[src/rtl/jt9346_host.sv]
// Serial host for 93C46/93C06-style EEPROMs: one command per handshake,
// emits the scs/sclk/sdi frame, collects read data and polls ready/busy.
module jt9346_host #(
  parameter int AW    = 6,
  parameter int CW    = AW,
  parameter int DW    = 16,
  parameter int DIV   = 4,
  parameter int CSGAP = 4,
  parameter int TOUT  = 20'hFFFFF
) (
  input  logic          clk,
  input  logic          rst,
  input  logic          cmd_valid,
  output logic          cmd_ready,
  input  logic [2:0]    cmd_op,
  input  logic [AW-1:0] cmd_addr,
  input  logic [DW-1:0] cmd_din,
  output logic [DW-1:0] rd_data,
  output logic          done,
  output logic          err,
  output logic          sclk,
  output logic          sdi,
  output logic          scs,
  input  logic          sdo
);

  // state | meaning
  // IDLE  | waiting for a command
  // SETUP | scs high, CSGAP wait before the first bit
  // SHIFT | dummy, start, opcode, address and optional data bits
  // RDIN  | DW+1 read pulses, sdo captured before each rising edge
  // GAP   | scs low CSGAP cycles after the frame
  // POLL  | scs high, waiting for sdo=1 or timeout
  // FIN   | deselected; done pulses on the following cycle
  typedef enum logic [2:0] {
    S_IDLE, S_SETUP, S_SHIFT, S_RDIN, S_GAP, S_POLL, S_FIN
  } state_t;

  localparam logic [2:0] OP_READ  = 3'd0;
  localparam logic [2:0] OP_WRITE = 3'd1;
  localparam logic [2:0] OP_ERASE = 3'd2;
  localparam logic [2:0] OP_EWEN  = 3'd3;
  localparam logic [2:0] OP_EWDS  = 3'd4;
  localparam logic [2:0] OP_ERAL  = 3'd5;
  localparam logic [2:0] OP_WRAL  = 3'd6;
  localparam logic [2:0] OP_RSVD  = 3'd7;

  localparam int FW  = 4 + CW + DW;
  localparam int BCW = $clog2(FW + 1);
  localparam int DVW = $clog2(DIV + 1);
  localparam int TMX = (TOUT > CSGAP) ? TOUT : CSGAP;
  localparam int TW  = $clog2(TMX + 1);

  state_t          state_q, state_d;
  logic [2:0]      op_q, op_d;
  logic [FW-1:0]   sh_q, sh_d;
  logic [BCW-1:0]  bit_q, bit_d;
  logic [DVW-1:0]  div_q, div_d;
  logic [TW-1:0]   tmr_q, tmr_d;
  logic [DW-1:0]   rd_sh_q, rd_sh_d;
  logic [DW-1:0]   rd_data_q, rd_data_d;
  logic            err_q, err_d;
  logic            done_q, done_d;
  logic            sclk_q, sclk_d;
  logic            sdi_q, sdi_d;
  logic            scs_q, scs_d;

  logic [CW-1:0]   afield;
  logic [1:0]      opc;
  logic [DW-1:0]   dfield;
  logic            has_data, is_prog;

  assign has_data = (op_q == OP_WRITE) || (op_q == OP_WRAL);
  assign is_prog  = has_data || (op_q == OP_ERASE) || (op_q == OP_ERAL);

  // Extended ops put their sub-code in the top two address-field bits.
  always_comb begin
    afield = CW'(cmd_addr);
    opc    = 2'b00;
    dfield = '0;
    case (cmd_op)
      OP_READ:  opc = 2'b10;
      OP_WRITE: begin opc = 2'b01; dfield = cmd_din; end
      OP_ERASE: opc = 2'b11;
      OP_EWEN:  begin afield = '0; afield[CW-1 -: 2] = 2'b11; end
      OP_EWDS:  afield = '0;
      OP_ERAL:  begin afield = '0; afield[CW-1 -: 2] = 2'b10; end
      OP_WRAL:  begin afield = '0; afield[CW-1 -: 2] = 2'b01; dfield = cmd_din; end
      default:  ;
    endcase
  end

  always_comb begin
    state_d   = state_q;
    op_d      = op_q;
    sh_d      = sh_q;
    bit_d     = bit_q;
    div_d     = div_q;
    tmr_d     = tmr_q;
    rd_sh_d   = rd_sh_q;
    rd_data_d = rd_data_q;
    err_d     = err_q;
    sclk_d    = sclk_q;
    sdi_d     = sdi_q;
    scs_d     = scs_q;
    done_d    = (state_q == S_FIN);
    case (state_q)
      S_IDLE: begin
        if (cmd_valid && cmd_ready) begin
          op_d  = cmd_op;
          err_d = 1'b0;
          sh_d  = {2'b01, opc, afield, dfield};
          if (cmd_op == OP_RSVD) begin
            err_d   = 1'b1;
            state_d = S_FIN;
          end else begin
            scs_d   = 1'b1;
            tmr_d   = TW'(CSGAP - 1);
            state_d = S_SETUP;
          end
        end
      end
      S_SETUP: begin
        if (tmr_q != '0) begin
          tmr_d = tmr_q - TW'(1);
        end else begin
          state_d = S_SHIFT;
          bit_d   = has_data ? BCW'(FW - 1) : BCW'(FW - DW - 1);
          sdi_d   = sh_q[FW-1];
          sh_d    = sh_q << 1;
          div_d   = DVW'(DIV - 1);
        end
      end
      S_SHIFT: begin
        if (div_q != '0) begin
          div_d = div_q - DVW'(1);
        end else begin
          div_d = DVW'(DIV - 1);
          if (!sclk_q) begin
            sclk_d = 1'b1;
          end else if (bit_q != '0) begin
            bit_d  = bit_q - BCW'(1);
            sclk_d = 1'b0;
            sdi_d  = sh_q[FW-1];
            sh_d   = sh_q << 1;
          end else begin
            sclk_d = 1'b0;
            sdi_d  = 1'b0;
            if (op_q == OP_READ) begin
              state_d = S_RDIN;
              bit_d   = BCW'(DW);
            end else begin
              state_d = S_GAP;
              scs_d   = 1'b0;
              tmr_d   = TW'(CSGAP - 1);
            end
          end
        end
      end
      S_RDIN: begin
        if (div_q != '0) begin
          div_d = div_q - DVW'(1);
        end else begin
          div_d = DVW'(DIV - 1);
          if (!sclk_q) begin
            sclk_d = 1'b1;
            // first pulse carries the chip's dummy 0
            if (bit_q == BCW'(DW)) begin
              if (sdo) err_d = 1'b1;
            end else begin
              rd_sh_d = {rd_sh_q[DW-2:0], sdo};
            end
          end else if (bit_q != '0) begin
            bit_d  = bit_q - BCW'(1);
            sclk_d = 1'b0;
          end else begin
            sclk_d  = 1'b0;
            scs_d   = 1'b0;
            state_d = S_FIN;
          end
        end
      end
      S_GAP: begin
        if (tmr_q != '0) begin
          tmr_d = tmr_q - TW'(1);
        end else if (is_prog) begin
          state_d = S_POLL;
          scs_d   = 1'b1;
          tmr_d   = TW'(TOUT - 2);
        end else begin
          state_d = S_FIN;
        end
      end
      S_POLL: begin
        // TOUT counts from scs rise to the done pulse
        if (sdo) begin
          state_d = S_FIN;
          scs_d   = 1'b0;
        end else if (tmr_q == '0) begin
          state_d = S_FIN;
          scs_d   = 1'b0;
          err_d   = 1'b1;
        end else begin
          tmr_d = tmr_q - TW'(1);
        end
      end
      S_FIN: begin
        state_d = S_IDLE;
        scs_d   = 1'b0;
        sclk_d  = 1'b0;
        sdi_d   = 1'b0;
        if (op_q == OP_READ) rd_data_d = rd_sh_q;
      end
      default: state_d = S_IDLE;
    endcase
  end

  always_ff @(posedge clk or posedge rst) begin
    if (rst) begin
      state_q   <= S_IDLE;
      op_q      <= OP_READ;
      sh_q      <= '0;
      bit_q     <= '0;
      div_q     <= '0;
      tmr_q     <= '0;
      rd_sh_q   <= '0;
      rd_data_q <= '1;
      err_q     <= 1'b0;
      done_q    <= 1'b0;
      sclk_q    <= 1'b0;
      sdi_q     <= 1'b0;
      scs_q     <= 1'b0;
    end else begin
      state_q   <= state_d;
      op_q      <= op_d;
      sh_q      <= sh_d;
      bit_q     <= bit_d;
      div_q     <= div_d;
      tmr_q     <= tmr_d;
      rd_sh_q   <= rd_sh_d;
      rd_data_q <= rd_data_d;
      err_q     <= err_d;
      done_q    <= done_d;
      sclk_q    <= sclk_d;
      sdi_q     <= sdi_d;
      scs_q     <= scs_d;
    end
  end

  assign cmd_ready = (state_q == S_IDLE) && !done_q;
  assign rd_data   = rd_data_q;
  assign done      = done_q;
  assign err       = err_q & done_q;
  assign sclk      = sclk_q;
  assign sdi       = sdi_q;
  assign scs       = scs_q;

endmodule

[config.mk]
export PLATFORM = ihp-sg13g2
export DESIGN_NAME = jt9346_host
export DESIGN_NICKNAME = d
export VERILOG_FILES = /design/src/rtl/jt9346_host.sv
export SDC_FILE = /design/constraint.sdc
export NUM_CORES = 1
export LEC_CHECK = 0
export ABC_AREA = 1
export BUFFER_PORTS_ARGS = -buffer_cell sg13g2_buf_4
export CAP_MARGIN = 5
export CORE_UTILIZATION = 45
export DETAILED_ROUTE_END_ITERATION = 8
export PLACE_DENSITY_LB_ADDON = 0.15
export SYNTH_ARGS = -nofsm -noshare
export SYNTH_HDL_FRONTEND = slang
export SYNTH_SLANG_ARGS = --single-unit
export TNS_END_PERCENT = 20
[constraint.sdc]
create_clock -name clk -period 2.84 [get_ports clk]
set_input_delay 0.426 -clock clk [delete_from_list [all_inputs] [get_ports clk]]
set_output_delay 0.426 -clock clk [all_outputs]
set_load 0.05 [all_outputs]
[ihp-sg13g2_excerpts/config.mk]
# Some lines of ihp-sg13g2/config.mk
# The design's config.mk overrides what is set with ?=.
export DONT_USE_CELLS += \
sg13g2_lgcp_1 \
sg13g2_sighold \
sg13g2_slgcp_1 \
sg13g2_dfrbp_2
export CORE_MARGIN ?= 17.5
export PLACE_DENSITY ?= 0.65
export MIN_ROUTING_LAYER    ?= Metal2
export MAX_ROUTING_LAYER    ?= Metal5
[ihp-sg13g2_excerpts/tech.lef]
# Some lines of ihp-sg13g2/lef/sg13g2_tech.lef
LAYER Metal2
  TYPE ROUTING ;
  DIRECTION VERTICAL ;
  PITCH 0.48 ;
  WIDTH 0.20 ;
END Metal2
LAYER Metal3
  TYPE ROUTING ;
  DIRECTION HORIZONTAL ;
  PITCH 0.42 ;
  WIDTH 0.20 ;
END Metal3
LAYER Metal4
  TYPE ROUTING ;
  DIRECTION VERTICAL ;
  PITCH 0.48 ;
  WIDTH 0.20 ;
END Metal4
LAYER Metal5
  TYPE ROUTING ;
  DIRECTION HORIZONTAL ;
  PITCH 0.42 ;
  WIDTH 0.20 ;
END Metal5
# Some lines of ihp-sg13g2/lef/sg13g2_stdcell.lef
SITE CoreSite
  CLASS CORE ;
  SIZE 0.48 BY 3.78 ;
END CoreSite
[ihp-sg13g2_excerpts/setRC.tcl]
# Some lines of ihp-sg13g2/setRC.tcl
# Resistance in kohm and capacitance in pF, per um of wire. Final timing uses extracted values instead.
set_layer_rc -layer Metal2 -resistance 2.53519E-03 -capacitance 1.69121E-04
set_layer_rc -layer Metal3 -resistance 1.54329E-03 -capacitance 1.82832E-04
set_layer_rc -layer Metal4 -resistance 6.31424E-04 -capacitance 1.66454E-04
set_layer_rc -layer Metal5 -resistance 6.84051E-04 -capacitance 8.57431E-05
set_wire_rc -signal -resistance 2.07259E-03 -capacitance 1.73072E-04
set_wire_rc -clock -resistance 2.48603E-03 -capacitance 1.44812E-04
[ihp-sg13g2_excerpts/cells.lib]
/* Excerpt of the cell library that the flow read, with its values unchanged. Cells: for some kinds
   of gate, the type with the most instances after synthesis of the first run. It also covers part
   of the worst setup path after layout of the first run. Delay tables are given for some arcs of
   that path, cut to the rows and columns near its slews and loads. Further tables are examples,
   with their first few index points only. Other cells, attributes and tables are omitted. */
/* ihp-sg13g2/lib/sg13g2_stdcell_typ_1p20V_25C.lib */
library (sg13g2_stdcell_typ_1p20V_25C) {
  delay_model : table_lookup;
  capacitive_load_unit (1,pf);
  leakage_power_unit : "1pW";
  time_unit : "1ns";
  voltage_unit : "1V";
  nom_temperature : 25;
  nom_voltage : 1.2;
  operating_conditions (sg13g2_stdcell_typ_1p20V_25C) {
    process : 1;
    temperature : 25;
    voltage : 1.2;
  }
  power_lut_template (POWER_7x7ds1) {
    variable_1 : input_transition_time;
    variable_2 : total_output_net_capacitance;
  }
  lu_table_template (TIMING_DELAY_7x7ds1) {
    variable_1 : input_net_transition;
    variable_2 : total_output_net_capacitance;
  }
  power_lut_template (passive_POWER_7x1ds1) {
    variable_1 : input_transition_time;
  }
  cell (sg13g2_buf_1) {
    area : 7.2576;
    pin (X) {
      direction : "output";
      function : "A";
      timing () {
        related_pin : "A";
        timing_sense : positive_unate;
        timing_type : combinational;
        cell_fall (TIMING_DELAY_7x7ds1) {
          index_1 ("0.0186, 0.0966");
          index_2 ("0.001, 0.0234, 0.039");
          values ( \
            "0.0526983, 0.107891, 0.142774", \
            "0.0854813, 0.142136, 0.177085" \
          );
        }
      }
    }
    pin (A) {
      direction : "input";
      capacitance : 0.00226339;
      rise_capacitance : 0.00229273;
      fall_capacitance : 0.00223405;
    }
  }
  cell (sg13g2_dfrbpq_1) {
    area : 48.9888;
    cell_leakage_power : 510.516;
    pin (Q) {
      direction : "output";
      function : "IQ";
      timing () {
        related_pin : "CLK";
        timing_sense : non_unate;
        timing_type : rising_edge;
        cell_fall (TIMING_DELAY_7x7ds1) {
          index_1 ("0.0186, 0.0966, 0.174");
          index_2 ("0.001, 0.0234");
          values ( \
            "0.154285, 0.209118", \
            "0.191894, 0.246853", \
            "0.217177, 0.272107" \
          );
        }
      }
    }
    pin (CLK) {
      direction : "input";
      capacitance : 0.00276968;
      rise_capacitance : 0.00296935;
      fall_capacitance : 0.00253673;
      internal_power () {
        rise_power (passive_POWER_7x1ds1) {
          index_1 ("0.0186, 0.0966");
          values ( \
            "0.0110468, 0.0106605" \
          );
        }
      }
    }
    pin (D) {
      direction : "input";
      capacitance : 0.00141962;
      rise_capacitance : 0.00140953;
      fall_capacitance : 0.00142972;
    }
    pin (RESET_B) {
      direction : "input";
      capacitance : 0.00508666;
      rise_capacitance : 0.00509659;
      fall_capacitance : 0.00507838;
    }
    ff (IQ,IQN) {
      clear : "RESET_B'";
      clocked_on : "CLK";
      next_state : "D";
    }
  }
  cell (sg13g2_nand2_1) {
    area : 7.2576;
    cell_leakage_power : 81.2456;
    pin (Y) {
      direction : "output";
      function : "!(A*B)";
      internal_power () {
        related_pin : "B";
        rise_power (POWER_7x7ds1) {
          index_1 ("0.0186, 0.0966");
          index_2 ("0.001, 0.0234");
          values ( \
            "0.00191815, 0.00206323", \
            "0.00176814, 0.00192937" \
          );
        }
      }
    }
    pin (A) {
      direction : "input";
      capacitance : 0.00288593;
      rise_capacitance : 0.00292764;
      fall_capacitance : 0.00284422;
    }
    pin (B) {
      direction : "input";
      capacitance : 0.00297812;
      rise_capacitance : 0.00309603;
      fall_capacitance : 0.0028602;
    }
  }
  cell (sg13g2_nand2_2) {
    area : 10.8864;
    pin (Y) {
      direction : "output";
      function : "!(A*B)";
      timing () {
        related_pin : "A";
        timing_sense : negative_unate;
        timing_type : combinational;
        cell_rise (TIMING_DELAY_7x7ds1) {
          index_1 ("0.174, 0.3294");
          index_2 ("0.001, 0.0468");
          values ( \
            "0.0479238, 0.162963", \
            "0.0586559, 0.215349" \
          );
        }
      }
    }
    pin (A) {
      direction : "input";
      capacitance : 0.00559162;
      rise_capacitance : 0.00568422;
      fall_capacitance : 0.00549903;
    }
    pin (B) {
      direction : "input";
      capacitance : 0.00571313;
      rise_capacitance : 0.00595231;
      fall_capacitance : 0.00547395;
    }
  }
  cell (sg13g2_nand3_1) {
    area : 9.072;
    pin (Y) {
      direction : "output";
      function : "!(A*B*C)";
      timing () {
        related_pin : "A";
        timing_sense : negative_unate;
        timing_type : combinational;
        cell_fall (TIMING_DELAY_7x7ds1) {
          index_1 ("0.0186, 0.0966, 0.174");
          index_2 ("0.0234, 0.039");
          values ( \
            "0.180243, 0.273306", \
            "0.217081, 0.310674", \
            "0.252329, 0.347774" \
          );
        }
      }
    }
    pin (A) {
      direction : "input";
      capacitance : 0.00287977;
      rise_capacitance : 0.00291574;
      fall_capacitance : 0.0028438;
    }
    pin (B) {
      direction : "input";
      capacitance : 0.00300949;
      rise_capacitance : 0.00311491;
      fall_capacitance : 0.00290407;
    }
    pin (C) {
      direction : "input";
      capacitance : 0.00297917;
      rise_capacitance : 0.00310025;
      fall_capacitance : 0.00285809;
    }
  }
  cell (sg13g2_nor3_2) {
    area : 16.3296;
    pin (Y) {
      direction : "output";
      function : "!(A+B+C)";
      timing () {
        related_pin : "C";
        timing_sense : negative_unate;
        timing_type : combinational;
        cell_rise (TIMING_DELAY_7x7ds1) {
          index_1 ("0.0966, 0.174, 0.3294, 0.6408");
          index_2 ("0.001, 0.0468");
          values ( \
            "0.0695274, 0.282839", \
            "0.0837911, 0.313448", \
            "0.103388, 0.372808", \
            "0.131708, 0.469908" \
          );
        }
      }
    }
    pin (A) {
      direction : "input";
      capacitance : 0.00575969;
      rise_capacitance : 0.00569391;
      fall_capacitance : 0.00582547;
    }
    pin (B) {
      direction : "input";
      capacitance : 0.0057518;
      rise_capacitance : 0.00575015;
      fall_capacitance : 0.00575344;
    }
    pin (C) {
      direction : "input";
      capacitance : 0.00557185;
      rise_capacitance : 0.00574315;
      fall_capacitance : 0.00540054;
    }
  }
  cell (sg13g2_o21ai_1) {
    area : 9.072;
    cell_leakage_power : 126.64;
    pin (Y) {
      direction : "output";
      function : "!((A1+A2)*B1)";
      timing () {
        related_pin : "A1";
        timing_sense : negative_unate;
        timing_type : combinational;
        cell_rise (TIMING_DELAY_7x7ds1) {
          index_1 ("0.0186, 0.0966, 0.174");
          index_2 ("0.001, 0.0234");
          values ( \
            "0.0668415, 0.223627", \
            "0.0953483, 0.256032", \
            "0.113884, 0.283765" \
          );
        }
      }
    }
    pin (A1) {
      direction : "input";
      capacitance : 0.00337155;
      rise_capacitance : 0.00346418;
      fall_capacitance : 0.00327892;
    }
    pin (A2) {
      direction : "input";
      capacitance : 0.0033406;
      rise_capacitance : 0.00352754;
      fall_capacitance : 0.00315366;
    }
    pin (B1) {
      direction : "input";
      capacitance : 0.00320963;
      rise_capacitance : 0.00329962;
      fall_capacitance : 0.00311964;
    }
  }
}
== The excerpt's cells in the synthesized netlist of the first run ==
{| class="wikitable"
|+ Instances and area
! cell !! count !! total area (um^2)
|-
| nand2_1 || 113 || 820.1
|-
| dfrbpq_1 || 97 || 4751.9
|-
| o21ai_1 || 82 || 743.9
|-
| nand3_1 || 16 || 145.2
|-
| buf_1 || 8 || 58.1
|-
| nor3_2 || 2 || 32.7
|-
| nand2_2 || 1 || 10.9
|-
| other types (24) || 260 || 2456.0
|-
| all cells || 579 || 9018.7
|}

== Cell delays on the worst setup path of the routed design of the first run ==
Extracted parasitics: loads include the wires, and delays are computed at the effective capacitance, not at the whole load.

* Kind: register -> register
* Launch clock arrival: 0.2899 ns

{| class="wikitable"
|+ Arc by arc
! cell !! pins !! edge in and out !! wire delay to the input (ns) !! input transition (ns) !! fanout !! load (pF) !! arc delay (ns) !! output arrival (ns)
|-
| dfrbpq_1 || CLK to Q || rise to fall || 0.0000 || 0.0295 || 4 || 0.0227 || 0.2126 || 0.5025
|-
| nor2_2 || A to Y || fall to rise || 0.0001 || 0.0767 || 3 || 0.0110 || 0.0891 || 0.5917
|-
| nand4_1 || A to Y || rise to fall || 0.0001 || 0.0677 || 4 || 0.0172 || 0.2065 || 0.7983
|-
| nor3_2 || C to Y || fall to rise || 0.0002 || 0.2176 || 4 || 0.0148 || 0.1616 || 0.9600
|-
| nand4_1 || A to Y || rise to fall || 0.0001 || 0.1472 || 4 || 0.0184 || 0.2476 || 1.2077
|-
| nor3_2 || C to Y || fall to rise || 0.0003 || 0.2386 || 4 || 0.0176 || 0.1812 || 1.3892
|-
| nand4_1 || A to Y || rise to fall || 0.0002 || 0.1662 || 5 || 0.0237 || 0.3015 || 1.6909
|-
| nand2_2 || A to Y || fall to rise || 0.0004 || 0.2892 || 8 || 0.0371 || 0.1704 || 1.8617
|-
| nand3_1 || A to Y || rise to fall || 0.0005 || 0.1455 || 8 || 0.0298 || 0.2778 || 2.1401
|-
| buf_2 || A to X || fall to fall || 0.0003 || 0.2664 || 8 || 0.0322 || 0.1869 || 2.3273
|-
| buf_1 || A to X || fall to fall || 0.0005 || 0.0676 || 8 || 0.0332 || 0.1510 || 2.4789
|-
| o21ai_1 || A1 to Y || fall to rise || 0.0005 || 0.1085 || 1 || 0.0029 || 0.1120 || 2.5914
|}

* Arrival: 2.5914 ns
* Required time: 3.0061 ns
* Setup slack: 0.4147 ns

==> results_dict.tcl, run 1 <==
set metrics [dict create \
    cts_resized 0 \
    fanout_violations 1 \
    antenna_found_initial 0 \
    synthToLayoutAreaGrowth_pct 16.5 \
    comb_power_share_pct 2.0 \
    critPathSlowestCell "nand4_1" \
    vias 3972 \
    grt_pass1_vias 3990 \
    avgSynthCellArea_um2 15.6 \
    cts_buffers 17 \
    pwr-share-clk_pct 40.6 \
    place.gp.congestion 0.493 \
    cts_setup_buffers 0 \
    clk_path_buf_depth 2 \
    startpoint_type "register" \
    post-route-util_pct 53.2 \
    setup_violations 0 \
    fin_tns_setup_ns 0 \
    core_area_um2 19700 \
    ys_types 31 \
    endpoint_kind "register" \
    grt_usage_pct 6.16 \
    ir_drop_v 0.0143 \
    dieHeight_um 177 \
    critical_path.cell_chain "nor2_2, nand4_1, nor3_2, nand4_1, nor3_2, nand4_1, nand2_2, nand3_1, buf_2, buf_1, o21ai_1" \
    tritoncts "done" \
    cts.sink_count 97 \
    hold_path_class "register to register" \
    regToRegSetupSlack_ns 0.41 \
    yosysWarnings 1 \
    fin_skew_ns 0.0100 \
    rows 37 \
    dpl_worst_slack_ns 0.385 \
    placed_area_um2 9680 \
    finalCritPeriodShare_pct 85.4 \
    port_buffers 50 \
    wl_per_cell_um 20.5 \
    pwr_density_cell_nw_per_um2 301 \
    rsz0062_at_grt "no" \
    violations "max-fanout violations" \
    grt_max_degree 17 \
    status "finished, violations left" \
    final_cell_mix "nand2_1, dfrbpq_1, inv_1, o21ai_1, nor2_1" \
    firstDrtPassIters 4 \
    initial_core_util_pct 45.7 \
    relSlewSlack_pct 79.5 \
    holdBufCountCts 0 \
    netlist_instances 579 \
    num_io_pins 51 \
    max_stage_delay_ns 0.30 \
    sw_frac_of_total_pct 14.6 \
    path_clk_slew_ns 0.03 \
    layout_commonest_cell "nand2_1" \
    critPathTopFamily "simple AND/OR/NAND/NOR gates" \
    p_int_mw 2.70 \
    htreeDepth 4 \
    ys.flop_type "dfrbpq_1" \
    required_ns 3.01 \
    slew_viol_final 0 \
    wl_mm 14.0 \
    worst_pin_slew_ns 0.514 \
    hold_viol_final 0 \
    overflow 0 \
    design_area_um2 10500 \
    nNetsFinal 697 \
    crit_type "register to register" \
    max_freq_mhz 412 \
    p_sw_mw 0.462 \
    nFillCells 1130 \
    post-place-cells 649 \
    die-area_um2 31200 \
    period_needed_ns 2.43 \
    holdWs_ns 0.278 \
    die_x_um 177 \
    clk_latency_ns 0.30 \
    leakagePower_nw 636 \
    crit_path_frequent_cell "nand4_1" \
    syn_nets 608 \
    post-dp-hpwl_mm 10.7 \
    grt_pass1_wl_mm 22.9 \
    ys_ff_latch 97 \
    cts_root_buf "buf_8" \
    arrival_ns 2.59 \
    syn_area_um2 9020 \
    layout_setup_ws_ns 0.415 \
    final_antenna_net_count 0 \
    via_per_inst 5.83 \
    first_iter_violations 144 \
    diodes 0 \
    power.total_mw 3.16 \
    drc 0 \
    maxCapViolCount 0 \
    crit_buf_inv 2 \
    crit_fanout 8 \
    pwr-share-seq_pct 57.4 \
    num_tap_cells 0 \
    ys_seq_area_share_pct 52.7 \
    layout-drive-gt1-share_pct 11.6 \
    fin_cells 681 \
]
[cell usage after synthesis (all sizes together) (3+ instances only)]
cell / n / area [um^2]
nor2b: 8 / 72.6
nand3: 16 / 145
nor3: 9 / 96.2
a21o: 4 / 50.8
dfrbpq: 97 / 4750
xnor2: 7 / 102
buf: 22 / 361
mux2: 15 / 272
a22oi: 18 / 195
inv: 77 / 426
nor2: 54 / 403
nand4: 9 / 98.0
a21oi: 26 / 241
nand2: 114 / 831
o21ai: 82 / 744
and2: 5 / 45.4
nand2b: 7 / 63.5
nand3b: 3 / 38.1
[worst register-to-register path: stages, from the launching register on]
cell      delay [ns]
dfrbpq_1        0.21
nor2_2          0.09
nand4_1         0.21
nor3_2          0.16
nand4_1         0.25
nor3_2          0.18
nand4_1         0.30
nand2_2         0.17
nand3_1         0.28
buf_2           0.19
buf_1           0.15
o21ai_1         0.11
[final timing paths]
kind,cells after the start,endpoint,startpoint
setup / recovery,11,sh_q[13],tmr_q[0]
hold / removal,1,div_q[2],div_q[2]
setup reg to reg,11,sh_q[13],tmr_q[0]
hold reg to reg,1,div_q[2],div_q[2]
max in group asynchronous,5,tmr_q[12],rst
min in group asynchronous,3,rd_data[14],rst
[registers in the layout, summed over array words and instances (netlist names), 3 cells and up]
register,flops
bit_q,5
tmr_q,20
div_q,3
sh_q,26
state_q,3
rd_sh_q,16
rd_data,16
op_q,3
[routing by layer]
layer	wire (um)	track usage, %
Metal5	0	0
Metal4	255	0
Metal2	7350	14.9
Metal3	6360	10.2
[power by group through the flow]
stage                     Clock (mW)  Sequential, mW  Combinational, mW
after global placement             0            1.83             0.0644
after floorplan                    0            1.84             0.0312
after global routing            1.36            1.82             0.0711
after detailed placement           0            1.83             0.0650
final                           1.28            1.82             0.0643
after CTS                       1.31            1.82             0.0654
[area by class of cell]
class                   count  area [um^2]  share of cell area [%]
clock buffers              17          749                    7.13
clock inverters            15         81.6                   0.777
inverters                  77          426                    4.06
multi-input cells         381         3450                    32.8
flip-flops and latches     97         4750                    45.2
repair buffers             94         1050                    9.98
[kinds of logic (layout without fill, tap and decap cells)]
group | Yosys count | count (layout) | synth area share (%)
flip-flops | 97 | 97 | 52.7
AO/OA/AOI/OAI | 131 | 131 | 13.8
XOR/XNOR | 7 | 7 | 1.13
multiplexers | 15 | 15 | 3.02
buffers and inverters | 101 | 203 | 9.05
AND/OR/NAND/NOR | 228 | 228 | 20.3
Power figures use the tool's default switching activity.
==> inputs of run 2 (changes only) <==
Clock period 2.84 ns to 2.7 ns, I/O delays scaled along.
==> run 2 against run 1 <==
Net effect:
- the run still ends with max-fanout violations unresolved
- clock power rose by 5%
- clock-buffer cell count is the same
- final area increased by 0.12%
- combinational power rose by 6.2%
- hold slack better by 0.0022 ns
- via count rose by 1.6%
- critical endpoint is now sh_q[7]
==> results_dict.tcl, run 2 (synthesis results as in run 1) <==
set metrics [dict create \
    dieHeight_um 177 \
    cts_buffers 17 \
    critPathTopFamily "simple AND/OR/NAND/NOR gates" \
    relSlewSlack_pct 86.4 \
    tritoncts "done" \
    antenna_found_initial 0 \
    required_ns 2.86 \
    crit_fanout 8 \
    post-dp-hpwl_mm 11.1 \
    grt_pass1_vias 4056 \
    firstDrtPassIters 4 \
    die-area_um2 31200 \
    cp-endpoint "sh_q[7]" \
    max_freq_mhz 419 \
    maxCapViolCount 0 \
    synthToLayoutAreaGrowth_pct 16.7 \
    core_area_um2 19700 \
    cts.sink_count 97 \
    die_x_um 177 \
    layout_commonest_cell "nand2_1" \
    fin_skew_ns 0.00404 \
    status "finished, violations left" \
    slew_viol_final 0 \
    leakagePower_nw 634 \
    wl_per_cell_um 21.1 \
    port_buffers 50 \
    r2r-start "tmr_q[0]" \
    hold_viol_final 0 \
    crit_path_frequent_cell "nand4_1" \
    period_needed_ns 2.39 \
    setup_violations 0 \
    nNetsFinal 699 \
    diodes 0 \
    max_stage_delay_ns 0.30 \
    endpoint_kind "register" \
    reg2reg_depth 11 \
    violations "max-fanout violations" \
    first_iter_violations 160 \
    holdBufCountCts 0 \
    final_antenna_net_count 0 \
    hold_path_class "register to register" \
    rsz0062_at_grt "no" \
    htreeDepth 4 \
    drc 0 \
    layout-drive-gt1-share_pct 11.4 \
    vias 4036 \
    cp.depth 11 \
    via_per_inst 5.91 \
    worst_pin_slew_ns 0.342 \
    rows 37 \
    num_io_pins 51 \
    cts_setup_buffers 0 \
    final_cell_mix "nand2_1, dfrbpq_1, inv_1, o21ai_1, nor2_1" \
    startpoint_type "register" \
    grt_pass1_wl_mm 23.9 \
    largest_register_ff_count 26 \
    cts_resized 0 \
    regToRegSetupSlack_ns 0.31 \
    finalCritPeriodShare_pct 88.4 \
    critical_path.cell_chain "nor2_2, nand4_1, nor3_2, nand4_1, nor3_2, nand4_1, nand2_2, nand3_1, buf_1, buf_1, o21ai_1" \
    critPathSlowestCell "nand4_1" \
    clk_latency_ns 0.29 \
    critical_path.startpoint "tmr_q[0]" \
    largest-register "sh_q" \
    clk_path_buf_depth 2 \
    overflow 0 \
    wl_mm 14.4 \
    fin_tns_setup_ns 0 \
    fanout_violations 1 \
    initial_core_util_pct 45.7 \
    r2r-end "sh_q[7]" \
    holdWs_ns 0.280 \
    grt_usage_pct 6.55 \
    place.gp.congestion 0.491 \
    pwr_density_cell_nw_per_um2 315 \
    arrival_ns 2.54 \
    cts_root_buf "buf_8" \
    reg_top3 "sh_q x26, tmr_q x20" \
    crit_buf_inv 2 \
    num_tap_cells 0 \
    crit_type "register to register" \
    grt_max_degree 17 \
    ir_drop_v 0.0110 \
    path_clk_slew_ns 0.03 \
]
run 2: cell types whose count changed in the layout (fill, tap and decap cells not counted), sizes merged:
cell  before  now
buf      111  113
run 2: worst min path at each step:
stage	cells after the start	startpoint	slack, ns	to
after floorplan	1	rd_sh_q[15]	0.26	rd_data[15]
after global placement	1	div_q[2]	0.27	div_q[2]
after detailed placement	1	div_q[2]	0.27	div_q[2]
after CTS	1	div_q[2]	0.28	div_q[2]
after global routing	3	cmd_din[0]	0.29	sh_q[0]
final	1	div_q[2]	0.28	div_q[2]
run 2: power by group:
group          switching, mW  total (mW)  internal, mW
combinational         0.0374      0.0683        0.0309
clock                  0.434        1.34         0.903
sequential           0.00205        1.91          1.91
run 2: layout make-up:
cell class / count / area, um^2
multi-input cells: 381 / 3450
inverters: 77 / 426
clock buffers: 17 / 749
clock inverters: 15 / 81.6
repair buffers: 96 / 1060
fillers: 1118 / 9220
flip-flops and latches: 97 / 4750
run 2: layer usage:
layer	global-route usage (%)	vias to the layer above	routed length, um
Metal3	10.4	94	6320
Metal5	0	-	0
Metal1	-	2169	-
Metal2	16.3	1773	7640
Metal4	0.0581	0	442
run 2: worst register-to-register path, stage by stage (launching register included):
cell and delay, ns:
dfrbpq_1 0.21, nor2_2 0.09, nand4_1 0.21, nor3_2 0.17
nand4_1 0.24, nor3_2 0.19, nand4_1 0.30, nand2_2 0.17
nand3_1 0.21, buf_1 0.18, buf_1 0.16, o21ai_1 0.12
run 2: through the flow:
| stage | instance area [um^2] | cells | power (mW) | util [%] | setup slack, ns |
|---|---|---|---|---|---|
| final | 10500 | 683 | 3.32 | 53.3 | 0.314 |
| after global routing | 10500 | 683 | 3.41 | 53.3 | 0.0615 |
| after CTS | 10500 | 683 | 3.34 | 53.3 | 0.317 |
| after detailed placement | 9690 | 651 | 2.00 | 49.1 | 0.324 |
| after global placement | 9690 | 651 | 2.00 | 49.1 | 0.505 |
| after floorplan | 9020 | 579 | 1.97 | - | 0.416 |
